<file path="src/rtl/dot_acc_pkg.sv">
// Shared types and constants for the dot-product accumulator controller.
package dot_acc_pkg;

    localparam int unsigned ACC_W         = 32;
    localparam int unsigned ADDR_W        = 3;
    localparam int unsigned IDX_W         = 2;
    localparam int unsigned DEF_N_TERMS   = 4;
    localparam int unsigned DEF_N_RESULTS = 4;

    typedef enum logic [1:0] {
        ST_IDLE  = 2'd0,
        ST_ACC   = 2'd1,
        ST_WRITE = 2'd2,
        ST_DONE  = 2'd3
    } state_t;

endpackage

</file>
<file path="src/rtl/dot_acc_ctrl_mac_unit.sv">
// Registered signed multiply-accumulate; clear has priority over accumulate.
module mac_unit
    import dot_acc_pkg::*;
#(
    parameter int unsigned DATA_W = 8
) (
    input  logic                     clk,
    input  logic                     rst_n,
    input  logic                     clr,
    input  logic                     en,
    input  logic signed [DATA_W-1:0] a,
    input  logic signed [DATA_W-1:0] b,
    output logic [ACC_W-1:0]         acc
);

    logic signed [2*DATA_W-1:0] prod;
    logic [ACC_W-1:0]           prod_ext;

    // Full-width signed product, sign-extended; sum wraps modulo 2^ACC_W.
    assign prod     = a * b;
    assign prod_ext = ACC_W'(prod);

    always_ff @(posedge clk or negedge rst_n) begin
        if (!rst_n) begin
            acc <= '0;
        end else if (clr) begin
            acc <= '0;
        end else if (en) begin
            acc <= acc + prod_ext;
        end
    end

endmodule

</file>
<file path="src/rtl/dot_acc_ctrl.sv">
// Accumulates N_TERMS signed products per result and writes N_RESULTS results
// to consecutive output_mem addresses, then pulses Done.
module dot_acc_ctrl
    import dot_acc_pkg::*;
#(
    parameter int unsigned DATA_W    = 8,
    parameter int unsigned N_TERMS   = DEF_N_TERMS,
    parameter int unsigned N_RESULTS = DEF_N_RESULTS
) (
    input  logic              Clock,
    input  logic              Res,
    input  logic              Start,
    input  logic              In_valid,
    input  logic [DATA_W-1:0] A_in,
    input  logic [DATA_W-1:0] B_in,
    output logic              In_ready,
    output logic              En_out_mem,
    output logic [ADDR_W-1:0] Addr_mem_o,
    output logic [ACC_W-1:0]  Data_o,
    output logic              Busy,
    output logic              Done
);

    localparam int unsigned CNT_W = (N_TERMS > 1) ? $clog2(N_TERMS) : 1;
    localparam logic [CNT_W-1:0] TERM_LAST = CNT_W'(N_TERMS - 1);
    localparam logic [IDX_W-1:0] IDX_LAST  = IDX_W'(N_RESULTS - 1);

    state_t              state;
    state_t              state_next;
    logic [CNT_W-1:0]    term_cnt;
    logic [IDX_W-1:0]    res_idx;
    logic [ACC_W-1:0]    acc;
    logic [ACC_W-1:0]    data_hold;
    logic [ADDR_W-1:0]   addr_hold;
    logic                hs;
    logic                mac_clr;
    logic                term_clr;
    logic                idx_clr;
    logic                idx_inc;

    assign hs = In_valid & (state == ST_ACC);

    mac_unit #(.DATA_W(DATA_W)) u_mac (
        .clk   (Clock),
        .rst_n (Res),
        .clr   (mac_clr),
        .en    (hs),
        .a     ($signed(A_in)),
        .b     ($signed(B_in)),
        .acc   (acc)
    );

    always_ff @(posedge Clock or negedge Res) begin
        if (!Res) begin
            state <= ST_IDLE;
        end else begin
            state <= state_next;
        end
    end

    // Next state and counter/accumulator control.
    always_comb begin
        state_next = state;
        mac_clr    = 1'b0;
        term_clr   = 1'b0;
        idx_clr    = 1'b0;
        idx_inc    = 1'b0;
        case (state)
            ST_IDLE: begin
                if (Start) begin
                    state_next = ST_ACC;
                    mac_clr    = 1'b1;
                    term_clr   = 1'b1;
                    idx_clr    = 1'b1;
                end
            end
            ST_ACC: begin
                if (hs && (term_cnt == TERM_LAST)) begin
                    state_next = ST_WRITE;
                end
            end
            ST_WRITE: begin
                if (res_idx == IDX_LAST) begin
                    state_next = ST_DONE;
                end else begin
                    state_next = ST_ACC;
                    mac_clr    = 1'b1;
                    term_clr   = 1'b1;
                    idx_inc    = 1'b1;
                end
            end
            ST_DONE: begin
                state_next = ST_IDLE;
            end
            default: begin
                state_next = ST_IDLE;
            end
        endcase
    end

    always_ff @(posedge Clock or negedge Res) begin
        if (!Res) begin
            term_cnt <= '0;
            res_idx  <= '0;
        end else begin
            if (term_clr) begin
                term_cnt <= '0;
            end else if (hs) begin
                term_cnt <= term_cnt + CNT_W'(1);
            end
            if (idx_clr) begin
                res_idx <= '0;
            end else if (idx_inc) begin
                res_idx <= res_idx + IDX_W'(1);
            end
        end
    end

    // Write port keeps showing the last written word once WRITE is over.
    always_ff @(posedge Clock or negedge Res) begin
        if (!Res) begin
            data_hold <= '0;
            addr_hold <= '0;
        end else if (state == ST_WRITE) begin
            data_hold <= acc;
            addr_hold <= ADDR_W'(res_idx);
        end
    end

    assign In_ready   = (state == ST_ACC);
    assign En_out_mem = (state == ST_WRITE);
    assign Busy       = (state != ST_IDLE);
    assign Done       = (state == ST_DONE);
    assign Data_o     = (state == ST_WRITE) ? acc : data_hold;
    assign Addr_mem_o = (state == ST_WRITE) ? ADDR_W'(res_idx) : addr_hold;

endmodule

</file>
<file path="config.mk">
export PLATFORM = asap7
export DESIGN_NAME = dot_acc_ctrl
export DESIGN_NICKNAME = d
export VERILOG_FILES = /design/src/rtl/dot_acc_pkg.sv /design/src/rtl/dot_acc_ctrl_mac_unit.sv /design/src/rtl/dot_acc_ctrl.sv
export SDC_FILE = /design/constraint.sdc
export NUM_CORES = 1
export LEC_CHECK = 0
export BUFFER_PORTS_ARGS = -buffer_cell BUFx3_ASAP7_75t_R
export CAP_MARGIN = 20
export CORE_UTILIZATION = 45
export CORNER = TC
export CTS_CLUSTER_DIAMETER = 20
export DETAILED_ROUTE_END_ITERATION = 16
export PLACE_DENSITY = 0.72
export SYNTH_ARGS = -nofsm -noshare
export SYNTH_HDL_FRONTEND = slang
export SYNTH_SLANG_ARGS = --single-unit
</file>
<file path="constraint.sdc">
# times in ps, capacitances in fF
create_clock -name Clock -period 1045 [get_ports Clock]
set_input_delay 209 -clock Clock [delete_from_list [all_inputs] [get_ports Clock]]
set_output_delay 209 -clock Clock [all_outputs]
set_load 5 [all_outputs]
</file>
Word-level counts from Yosys, hierarchy flattened. Cells that the tools add are included.

Bits of input ports: 20. Flip-flop bits (word level): 73. Logic and storage cells: 41.

Multiplexer cells: 17. Reductions and logical operators: 6. Add/subtract/negate cells: 3. Multiply operators: 1. Bitwise gates (word level): 1. Equal/unequal tests: 7.

Operators with widths (count): $mux 32 (3); $add 32x32->32 (1); $mul 8x8->16 (1); $mux 2 (7); $eq 2x2->1 const B (4); $pmux 2 s4 (1); $reduce_bool 2->1 (3); $add 2x1->2 const B (2); $mux 1 (4); $mux 3 (1); $eq 2x1->1 const B (1); $logic_not 2->1 (1); $ne 2x1->1 const B (1); $ne 2x2->1 const B (1); $pmux 1 s2 (1); $reduce_and 2->1 (1); $and 1x1->1 (1); $logic_and 1x1->1 (1).

Logic depth before layout (Yosys ltp). Gate-level depths: netlist of the first run.

Depth in word-level cells: 5. Gate-level depth with buffers: 26. Depth with buffers taken out: 25.

Cells and area by module. From an unflattened synthesis of the first run, not the netlist that was laid out.

Cells, all modules: 931. Area, all modules: 118.390 um2.

Modules (own cells, without submodules): mac_unit (cells each 783, sequential area each 12.131 um2, instances 1, area an instance 92.729 um2); dot_acc_ctrl (cells each 148, sequential area each 15.542 um2, instances 1, area an instance 25.661 um2).

Least setup slack after synthesis of the first run. Ideal clock, no wire load.

Kind: input-to-reg. From: input port B_in[0]. To: register u_mac.acc[28]. Buffers on the path: 2. Data arrival time: 995.2 ps. Library setup time: 27.8 ps. Required time: 1017.2 ps. Stages on the path: 26. Setup slack: 22.0 ps. Path through: BUFx6f BUFx2 NAND2x1 XNOR2x2 FAx1 XOR2x2 FAx1 INVx1 FAx1 INVx1 FAx1 XNOR2x2 XOR2x2 INVx1 FAx1 INVx1 MAJx2 MAJx2 AO21x1 AO221x1 OA221x2 OA21x2 OR3x2 AND4x1 OA31x2 OAI21x1.

Longest elaborated chain between the ends: 4.

RTL lines: start: declaration (line dot_acc_ctrl.sv:15) `input logic [DATA_W-1:0] B_in,`; $mul 8x8->16 (line dot_acc_ctrl_mac_unit.sv:20) `assign prod = a * b;`; $add 32x32->32 (line dot_acc_ctrl_mac_unit.sv:29) `acc <= acc + prod_ext;`; $mux 32 (line dot_acc_ctrl_mac_unit.sv:28) `end else if (en) begin`; $mux 32 (line dot_acc_ctrl_mac_unit.sv:26) `end else if (clr) begin`; end signal: assignment (line dot_acc_ctrl_mac_unit.sv:29); end: declaration (line dot_acc_ctrl_mac_unit.sv:13) `output logic [ACC_W-1:0] acc`.

Every way passes these cells. The select of a mux whose other input is x is not followed. A chain may end at the register's enable or synchronous reset.

Final worst setup path of the first run.
From: input port B_in[7]. To: register u_mac.acc[29].

Same word-level chain as after synthesis.

==> impl_metrics.csv, run 1 <==
group,metric,value,unit
sta,final_max_slew_viol_count,0,
detailed_routing,drt-m2-wl,829,µm
pwr,irDropWorstVdd,2891,µV
detailed_routing,drt-total-wl,2063,µm
sta,relSlewSlack,0.2021,
worst_setup_path,start_kind,"input pin",
detailed_routing,m3_length,1056,µm
placement,routabilityCongestion,0.5605,
sta,post-route-min-period,977.5,ps
synthesis,seq_area_frac_synth,0.2451,
global_routing,grt_max_degree,74,
floorplan,rows,58,
sta,postLayoutSetupSlackWorst,67.49,ps
sta,hold_viol_final,0,
detailed_routing,wl_m4,142,µm
worst_hold_path,hp-class,"reg -> reg",
sta,max_freq,1023,MHz
pwr,leakage,83.66,nW
pwr,power_density,8220,nW/µm²
sta,rsz0062_at_grt,"false",
placement,post-place-ws,-8.528,ps
clock_tree,htree_levels,3,
clock_tree,cts_tree,"done",
synthesis,ys_types,46,
sta,clock_skew,6.745,ps
detailed_routing,viasPerCell,7.189,
synthesis,synthAdderAreaFrac,0.1069,
job,maxCapViolations,0,
synthesis,synth_ff_type,"DFFASRHQNx1",
clock_tree,root_buffer,"BUFx4",
global_routing,grt_use_total,0.08016,
final_layout,nFillCells,1308,
final_layout,drive_above_1_share,0.3599,
final_layout,final_common_cell,"INVx1",
synthesis,ys_ff_latch,73,
worst_setup_path,critPathMaxStageDelay,119,ps
floorplan,die_h,17.84,µm
synthesis,synth-simple-area-share,0.2489,
worst_hold_path,worstHoldStart,"data_hold[31]",
global_routing,overflow,0,
synthesis,synth_cells,872,
clock_tree,clock_path_buffers,2,
synthesis,synthXorXnorAreaFrac,0.1085,
clock_tree,cts.clk_slew.worst_paths,26,ps
synthesis,synth_comb_area_leader,"simple AND/OR/NAND/NOR gates",
detailed_routing,drc,0,
global_routing,grt_pass1_vias,7143,
worst_setup_path,critPathMaxFanout,7,
clock_tree,clock_sinks,73,
floorplan,io_pins,59,
detailed_routing,drt_iter0_drc,211,
synthesis,synth_compound_area_frac,0.2143,
sta,worst_pin_slew,255.3,ps
clock_tree,hold_buffers,0,
final_layout,antenna_cells,0,
sta,setup_viol,0,
floorplan,die-area,318.2,µm²
worst_setup_path,cpMaxStageDelayCell,"FAx1",
run_status,status,"complete, no violations",
detailed_routing,dr.pass1.iters,5,
floorplan,floorplan.initialDensity,0.4572,
worst_setup_path,crit_type,"in -> reg",
worst_setup_path,worstReg2RegStart,"u_mac.acc[0]",
worst_setup_path,worst-endpoint-arrival,1022,ps
worst_setup_path,worstPathCellList,"BUFx3 > INVx1 > OR2x2 > XOR2x2 > XOR2x2 > FAx1 > FAx1 > INVx1 > FAx1 > XOR2x2 > OR5x1 > AND5x1 > AND3x1 > OA21x2 > OA31x2 > MAJx2 > AO21x1 > AOI211x1 > OA21x2 > OR4x1 > NAND3x1",
sta,finalCritPeriodShare,0.9354,
synthesis,synthesis.area,112.9,µm²
worst_setup_path,cp-end-kind,"flip-flop",
floorplan,core,246.9,µm²
final_layout,final_nets,1038,
worst_setup_path,cp-startpoint,"B_in[7]",
final_layout,areaGrowthSynthToFinish,9.389,%
placement,io_buffers,58,
detailed_routing,avgRoutedWirePerCell,1.886,µm
clock_tree,postCtsSetupBuffers,0,
synthesis,async_reset_ff_frac,1.000,
detailed_routing,antenna_left,0,
clock_tree,clk_latency,67,ps
worst_setup_path,required,1090,ps
global_routing,grt_first_pass_wirelength,3462,µm
floorplan,fp.dieW,17.84,µm
clock_tree,cts_resized,0,
final_layout,layout_common_cells,"INVx1 (95), DFFASRHQNx1 (73), TIEHIx1 (73), BUFx3 (73), AND2x2 (70)",
synthesis,syn_area_per_cell,0.1295,µm²
placement,hpwl,1601,µm
detailed_routing,route.vias.total,7865,
final_layout,final_core_util,0.5001,
synthesis,yosys_warnings,1,
clock_tree,numCtsBuffers,9,
## cells by family (layout without fill, tap and decap cells)
group                      count (synthesis)  count (layout)
adders and majority gates                 67              67
xor gates and xnor gates                  76              76
and+or+nand+nor                          305             305
AOI/OAI and AO/OA                        200             200
DFF                                       73              73
buffers and inverters                    150             184
other                                      1              73
## worst max-delay path, delay by kind of cell
kind                       cells  cell delay (ps)
adders and majority gates      4              272
and+or+nand+nor                6              195
AOI/OAI and AO/OA              5              148
xor gates and xnor gates       3              129
buffers and inverters          3               66
## synth_stat cells, types with 11 or more instances
| master | number | area share |
|---|---|---|
| XOR2x2 | 23 | 0.033 |
| MAJx2 | 22 | 0.026 |
| INVx1 | 95 | 0.037 |
| AND3x1 | 50 | 0.039 |
| DFFASRHQNx1 | 73 | 0.25 |
| AO21x1 | 43 | 0.033 |
| AND2x2 | 70 | 0.054 |
| NOR2x1 | 30 | 0.023 |
| AND4x1 | 14 | 0.013 |
| OA21x2 | 52 | 0.047 |
| BUFx2 | 47 | 0.030 |
| NAND2x1 | 59 | 0.046 |
| OR2x2 | 11 | 0.0085 |
| OR4x1 | 12 | 0.011 |
| OR3x1 | 39 | 0.030 |
| XNOR2x2 | 49 | 0.070 |
| AOI21x1 | 20 | 0.021 |
| OAI21x1 | 28 | 0.029 |
| FAx1 | 45 | 0.081 |
## metal layers
layer | GRT usage | vias up | share of wire
M7 | 0 | - | 0
M6 | 0 | 0 | 0
M5 | 0.01850 | 0 | 0.017
M4 | 0.01144 | 36 | 0.069
M3 | 0.1626 | 355 | 0.51
M2 | 0.1987 | 4506 | 0.40
M1 | - | 2968 | -
## sequential cells by signal, indices dropped and copies added (netlist names)
signal,flops
res_idx,2
addr_hold,3
term_cnt,2
data_hold,32
state,2
u_mac.acc,32
## final cells by class
class	instances	area, µm²	area share
Sequential cell	73	27.67	0.2241
Clock buffer	9	0.9185	0.007438
Multi-Input combinational cell	648	76.60	0.6203
Tie cell	73	3.193	0.02586
Inverter	95	4.155	0.03365
Clock inverter	7	1.181	0.009563
Timing Repair Buffer	73	6.386	0.05171
Tap cell	116	3.383	0.02739
## worst paths after layout
| path | to | slack (ps) | cells after the start |
|---|---|---|---|
| max in group asynchronous | u_mac.acc[20] | 812 | 1 |
| max reg2reg | u_mac.acc[24] | 324 | 21 |
| max | u_mac.acc[29] | 67 | 21 |
| min | data_hold[31] | 54 | 1 |
| min reg2reg | data_hold[31] | 54 | 1 |
| min in group asynchronous | res_idx[1] | 179 | 1 |
## metrics by stage
step	hold WS, ps	std cells	setup TNS [ps]	power (W)	instance area (µm²)
4_1_cts	54.65	1094	0	0.001018	123.5
3_5_place_dp	55.75	1078	-15.78	0.0009632	121.4
6_report	54.47	1094	0	0.001015	123.5
3_3_place_gp	55.52	1078	-3.190	0.0009551	121.4
2_1_floorplan	65.90	944	0	0.0008726	116.0
5_1_grt	55.21	1094	0	0.001058	123.5
## power by group
part           internal [W]  total [W]  switching, W
sequential         0.000133   0.000180     0.0000472
combinational      0.000391   0.000779      0.000388
clock             0.0000200  0.0000556     0.0000356
total              0.000544    0.00102      0.000471
(Power assumes the default switching activity.)
==> run 2, diff against run 1 <==
- ABC_AREA: default -> 1
==> run 2 against run 1 <==
Routed wire length fell by 7.4%. Maximum frequency rose by 2.5%. Clock power fell by 4.9%. Final area rose by 0.79%. Global-route usage fell by 0.48 points. First-iteration DRC count fell by 19%. Total power rose by 3.4%. Synthesized cell count rose by 9.2%. Sequential power fell by 19%. Sequential share of layout area fell by 0.18 points. Combinational power rose by 9.4%. Cell count rose by 8.8%.
==> impl_metrics.csv, run 2 <==
group,metric,value,unit
synthesis,syn_area_per_cell,0.1190,µm²
final_layout,top_regs,"data_hold: 32 flops, u_mac.acc: 32 flops, addr_hold: 3 flops",
floorplan,die_h,17.87,µm
worst_setup_path,worstReg2RegStart,"u_mac.acc[0]",
sta,final_max_slew_viol_count,0,
clock_tree,root_buffer,"BUFx4",
final_layout,final_nets,1134,
detailed_routing,drt-m2-wl,768,µm
synthesis,synth_ff_type,"DFFASRHQNx1",
global_routing,grt_first_pass_wirelength,3320,µm
detailed_routing,wl_m4,125,µm
floorplan,rows,58,
worst_hold_path,hp-class,"reg -> reg",
sta,max_freq,1049,MHz
clock_tree,numCtsBuffers,9,
worst_setup_path,reg2reg_to,"u_mac.acc[28]",
sta,setup_viol,0,
worst_setup_path,cp-startpoint,"B_in[7]",
sta,relSlewSlack,0.2685,
final_layout,antenna_cells,0,
worst_setup_path,reg2reg_slack,374,ps
sta,hold_viol_final,0,
synthesis,ys_top_cells_by_area,"DFFASRHQNx1 (24%), NOR2x1 (8.6%), FAx1 (8.1%)",
synthesis,synthXorXnorAreaFrac,0.07105,
sta,post-route-min-period,953.3,ps
clock_tree,cts.clk_slew.worst_paths,26,ps
worst_setup_path,start_kind,"input pin",
clock_tree,clock_path_buffers,2,
detailed_routing,m3_length,993,µm
clock_tree,clock_sinks,73,
floorplan,floorplan.initialDensity,0.4572,
synthesis,synthTopCellsByCount,"INVx1 (165), NOR2x1 (111), NAND2x1 (91), AND2x2 (77), DFFASRHQNx1 (73)",
placement,io_buffers,58,
synthesis,seq_area_frac_synth,0.2443,
clock_tree,htree_levels,3,
detailed_routing,route.vias.total,7667,
synthesis,async_reset_ff_frac,1.000,
worst_setup_path,worst-endpoint-arrival,998,ps
detailed_routing,antenna_left,0,
synthesis,yosys.area.top_type,"DFFASRHQNx1",
clock_tree,cts_tree,"done",
final_layout,layout_common_cells,"INVx1 (165), NOR2x1 (111), NAND2x1 (91)",
synthesis,yosysMostFrequentCell,"INVx1",
sta,fin_tns_setup,0,ps
clock_tree,clk_latency,66,ps
synthesis,synthAdderAreaFrac,0.08457,
worst_setup_path,cpMaxStageDelayCell,"FAx1",
floorplan,io_pins,59,
worst_setup_path,ff2ff_path_depth,27,
detailed_routing,drt-total-wl,1910,µm
pwr,power_density,8434,nW/µm²
floorplan,core,247.8,µm²
worst_setup_path,path_common_cell,"NAND2x1",
synthesis,synth_comb_area_leader,"simple AND/OR/NAND/NOR gates",
synthesis,synth_cells,952,
sta,finalCritPeriodShare,0.9123,
detailed_routing,dr.pass1.iters,4,
run_status,status,"complete, no violations",
worst_setup_path,endpoint,"u_mac.acc[30]",
global_routing,grt_pass1_vias,7365,
final_layout,areaGrowthSynthToFinish,9.885,%
worst_setup_path,critPathMaxStageDelay,57,ps
worst_setup_path,critPathMaxFanout,8,
worst_setup_path,cp-end-kind,"flip-flop",
synthesis,synthesis.area,113.3,µm²
detailed_routing,drc,0,
synthesis,synth_compound_area_frac,0.2053,
final_layout,final_common_cell,"INVx1",
worst_setup_path,crit_type,"in -> reg",
detailed_routing,drt_iter0_drc,171,
clock_tree,cts_resized,0,
placement,place_area,122.7,µm²
final_layout,final_area,124.5,µm²
placement,routabilityCongestion,0.5485,
final_layout,drive_above_1_share,0.2542,
synthesis,yosys_warnings,1,
detailed_routing,avgRoutedWirePerCell,1.605,µm
floorplan,fp.dieW,17.87,µm
global_routing,overflow,0,
pwr,irDropWorstVdd,3205,µV
pwr,leakage,83.11,nW
detailed_routing,viasPerCell,6.443,
sta,clock_skew,6.390,ps
worst_setup_path,required,1089,ps
sta,rsz0062_at_grt,"false",
clock_tree,hold_buffers,0,
synthesis,ys_types,37,
clock_tree,postCtsSetupBuffers,0,
worst_hold_path,holdPathStages,1,
placement,hpwl,1565,µm
global_routing,grt_use_total,0.07539,
synthesis,synth_top_area_frac,0.2443,
global_routing,grt_max_degree,74,
floorplan,die-area,319.2,µm²
synthesis,ys_ff_latch,73,
synthesis,synth-simple-area-share,0.3021,
job,maxCapViolations,0,
sta,worst_pin_slew,234.1,ps
-- run 2: cell count changes in the layout (fill, tap and decap cells not counted), moves of 25 or more --
cell     previous run  this run
XNOR2x2            49         2
AND3x1             50        17
INVx1              95       165
OA21x2             52        27
OR3x1              39        11
NAND2x1            59        91
NOR2x1             30       111
-- run 2: through the flow --
stage                     power [W]  instances  setup slack, ps  hold slack [ps]    util
final                      0.001050       1190            91.67            56.13  0.5024
after CTS                  0.001054       1190            93.90            56.08  0.5024
after detailed placement   0.001001       1174            20.26            56.97  0.4952
after global routing       0.001101       1190            46.09            57.23  0.5024
after global placement    0.0009939       1174            33.31            55.99  0.4952
after floorplan           0.0009089       1024            45.76            54.30       -
-- run 2: logic make-up (layout without fill, tap and decap cells) --
logic type / Yosys count / count (layout)
AND/OR/NAND/NOR: 361 / 361
AO/OA/AOI/OAI: 216 / 216
buffers and inverters: 203 / 253
flip-flops: 73 / 73
XOR/XNOR: 50 / 50
adder cells (fa/ha/maj): 48 / 48
other: 1 / 73
-- run 2: worst min path at each step --
stage	start	end	slack [ps]
after detailed placement	u_mac.acc[6]	u_mac.acc[6]	57
after CTS	u_mac.acc[6]	u_mac.acc[6]	56
after global routing	u_mac.acc[6]	u_mac.acc[6]	57
after floorplan	u_mac.acc[6]	u_mac.acc[6]	54
final	addr_hold[2]	addr_hold[2]	56
after global placement	u_mac.acc[6]	u_mac.acc[6]	56
-- run 2: layout make-up --
type                       count  area [µm²]
fill                        1316       123.3
multi-input combinational    675       75.10
sequential                    73       27.67
inverter                     173       7.742
timing repair buffer          64       5.599
tap                          116       3.383
tie                           73       3.193
clock buffer                   9      0.9185
clock inverter                 7      0.8602
-- run 2: worst max-delay path, delay by kind of cell --
kind | cells | cell delay, ps
adders and majority gates | 4 | 189
buffers and inverters | 8 | 177
AOI/OAI and AO/OA | 6 | 107
and+or+nand+nor | 14 | 308
-- run 2: where the power goes --
part / leakage [nW] / switching, W / internal, W
combinational: 69.5 / 0.000502 / 0.000350
clock: 1.86 / 0.0000337 / 0.0000192
sequential: 11.8 / 0.0000226 / 0.000122
-- run 2: metal layers --
| metal | global-route usage | vias up | share of wire |
|---|---|---|---|
| M1 | - | 3044 | - |
| M3 | 0.1617 | 305 | 0.52 |
| M5 | 0.01095 | 0 | 0.012 |
| M4 | 0.01400 | 35 | 0.065 |
| M7 | 0 | - | 0 |
| M6 | 0 | 0 | 0 |
| M2 | 0.1789 | 4283 | 0.40 |
==> run 3, diff against run 2 <==
- CORE_MARGIN: default -> 2.5
- RECOVER_POWER: default -> 50
- REMOVE_ABC_BUFFERS: default -> 1
==> run 3 against run 2 <==
The run now ends with max-slew violations unresolved. Sequential share of layout area fell by 0.062 points. Via count down 0.48%. Non-clock buffer count decreased by 1. Routed wire length is 5.9% higher. Maximum frequency barely moved. Die area increased by 36%. Final area up 0.28%. Critical path type unchanged. Register-to-register slack got worse by 3 ps. Combinational power hardly changed. Global-route usage is 1.7 points lower.
==> impl_metrics.csv, run 3 (synthesis results as in run 2) <==
group,metric,value,unit
floorplan,die_h,20.87,µm
global_routing,overflow,0,
detailed_routing,viasPerCell,6.417,
placement,hpwl,1663,µm
sta,hold_viol_final,0,
worst_setup_path,worst-endpoint-arrival,1000,ps
worst_setup_path,cp-end-kind,"flip-flop",
sta,max_freq,1048,MHz
sta,post-route-min-period,953.8,ps
worst_setup_path,path_common_cell,"NAND2x1",
final_layout,final_common_cell,"INVx1",
final_layout,antenna_cells,0,
global_routing,grt_max_degree,74,
final_layout,top_regs,"data_hold: 32 flops, u_mac.acc: 32 flops, addr_hold: 3 flops",
global_routing,grt_use_total,0.05833,
final_layout,multi_input_area,75.10,µm²
placement,place_area,122.6,µm²
worst_setup_path,required,1091,ps
clock_tree,cts_resized,0,
final_layout,final_area,124.8,µm²
clock_tree,postCtsSetupBuffers,0,
pwr,irDropWorstVdd,3612,µV
worst_setup_path,cpMaxStageDelayCell,"FAx1",
floorplan,fp.dieW,20.87,µm
detailed_routing,dr.pass1.iters,2,
final_layout,nFillCells,1362,
sta,relSlewSlack,-0.05233,
run_status,violations,"max-slew violations",
worst_setup_path,ff2ff_path_depth,27,
floorplan,floorplan.initialDensity,0.4572,
worst_hold_path,hp-class,"reg -> reg",
worst_setup_path,endpoint,"u_mac.acc[31]",
sta,fin_tns_setup,0,ps
final_layout,drive_above_1_share,0.2535,
detailed_routing,drt_iter0_drc,203,
global_routing,grt_pass1_vias,7300,
clock_tree,hold_buffers,0,
floorplan,core,247.8,µm²
placement,routabilityCongestion,0.5628,
floorplan,die-area,435.3,µm²
pwr,leakage,82.96,nW
global_routing,top_usage_layer,"M2",
final_layout,seqCellArea,27.67,µm²
worst_setup_path,crit_type,"in -> reg",
clock_tree,cts_tree,"done",
detailed_routing,antenna_left,0,
sta,finalCritPeriodShare,0.9127,
worst_setup_path,critPathMaxStageDelay,57,ps
worst_setup_path,reg2reg_slack,371,ps
worst_setup_path,critPathMaxFanout,8,
floorplan,rows,58,
detailed_routing,route.vias.total,7630,
global_routing,grt_first_pass_wirelength,3450,µm
floorplan,io_pins,59,
global_routing,grt_util_m4,0.01193,
placement,io_buffers,58,
clock_tree,cts.clk_slew.worst_paths,27,ps
global_routing,m3_usage,0.1238,
clock_tree,clock_sinks,73,
job,maxCapViolations,0,
sta,worst_pin_slew,336.7,ps
pwr,power_density,8440,nW/µm²
final_layout,areaGrowthSynthToFinish,10.19,%
worst_setup_path,worstReg2RegStart,"u_mac.acc[0]",
detailed_routing,avgRoutedWirePerCell,1.701,µm
detailed_routing,drc,0,
worst_setup_path,reg2reg_to,"u_mac.acc[28]",
final_layout,final_nets,1133,
clock_tree,numCtsBuffers,9,
worst_setup_path,cp-startpoint,"B_in[7]",
worst_setup_path,start_kind,"input pin",
final_layout,layout_common_cells,"INVx1 (165), NOR2x1 (111), NAND2x1 (91)",
clock_tree,root_buffer,"BUFx4",
detailed_routing,drt-total-wl,2022,µm
clock_tree,clock_path_buffers,2,
sta,clock_skew,5.310,ps
sta,setup_viol,0,
sta,final_max_slew_viol_count,74,
run_status,status,"finished, violations left",
global_routing,m2_usage,0.1328,
clock_tree,clk_latency,67,ps
clock_tree,htree_levels,3,
sta,rsz0062_at_grt,"false",
==> run 3: cell count changes in the layout (fill, tap and decap cells not counted) <==
| cell | previous run | this run |
|---|---|---|
| BUFx2 | 0 | 4 |
| BUFx3 | 64 | 59 |
| CKINVDCx5p33 | 1 | 3 |
| INVx3 | 2 | 0 |
| INVx4 | 4 | 3 |
| INVx5 | 1 | 3 |
| INVx6 | 1 | 0 |
==> run 3: critical path, delay by kind of cell <==
family | cells | cell delay, ps
simple gates | 13 | 291
fa+ha+maj | 4 | 184
compound gates | 7 | 132
buf+inv | 8 | 176
==> run 3: area by class of cell <==
class                   instances  share of cell area
flip-flops and latches         73              0.2217
inverters                     173             0.06203
well taps                     116             0.02710
repair buffers                 63             0.04369
clock buffers                   9            0.007359
tie cells                      73             0.02558
multi-input cells             675              0.6017
clock inverters                 7             0.01086
==> run 3: stage by stage <==
| stage | hold slack, ps | instances | util | setup slack, ps | power (W) |
|---|---|---|---|---|---|
| final | 56.10 | 1189 | 0.5038 | 91.19 | 0.001053 |
| after global routing | 57.52 | 1189 | 0.5038 | 43.03 | 0.001106 |
| after CTS | 56.05 | 1189 | 0.5040 | 92.40 | 0.001059 |
| after detailed placement | 57.05 | 1173 | 0.4948 | 14.84 | 0.001002 |
| after global placement | 56.11 | 1173 | 0.4948 | 27.33 | 0.0009956 |
| after floorplan | 54.30 | 994 | - | 54.83 | 0.0008996 |
==> run 3: power by group <==
part	total, W	internal [W]	switching [W]
clock	0.0000557	0.0000199	0.0000357
sequential	0.000145	0.000122	0.0000224
combinational	0.000853	0.000351	0.000503
total	0.00105	0.000493	0.000561
==> run 3: worst min path at each step <==
stage,from,to,depth (start not counted)
CTS,u_mac.acc[6],u_mac.acc[6],1
global placement,u_mac.acc[6],u_mac.acc[6],1
floorplan,u_mac.acc[6],u_mac.acc[6],1
finish,addr_hold[2],addr_hold[2],1
detailed placement,u_mac.acc[6],u_mac.acc[6],1
global route,u_mac.acc[6],u_mac.acc[6],1
==> run 3: routing by layer <==
layer / vias up / wire length, µm
M3: 282 / 1061
M6: 0 / 0
M7: - / 0
M1: 3042 / -
M5: 0 / 38
M4: 39 / 134
M2: 4267 / 789
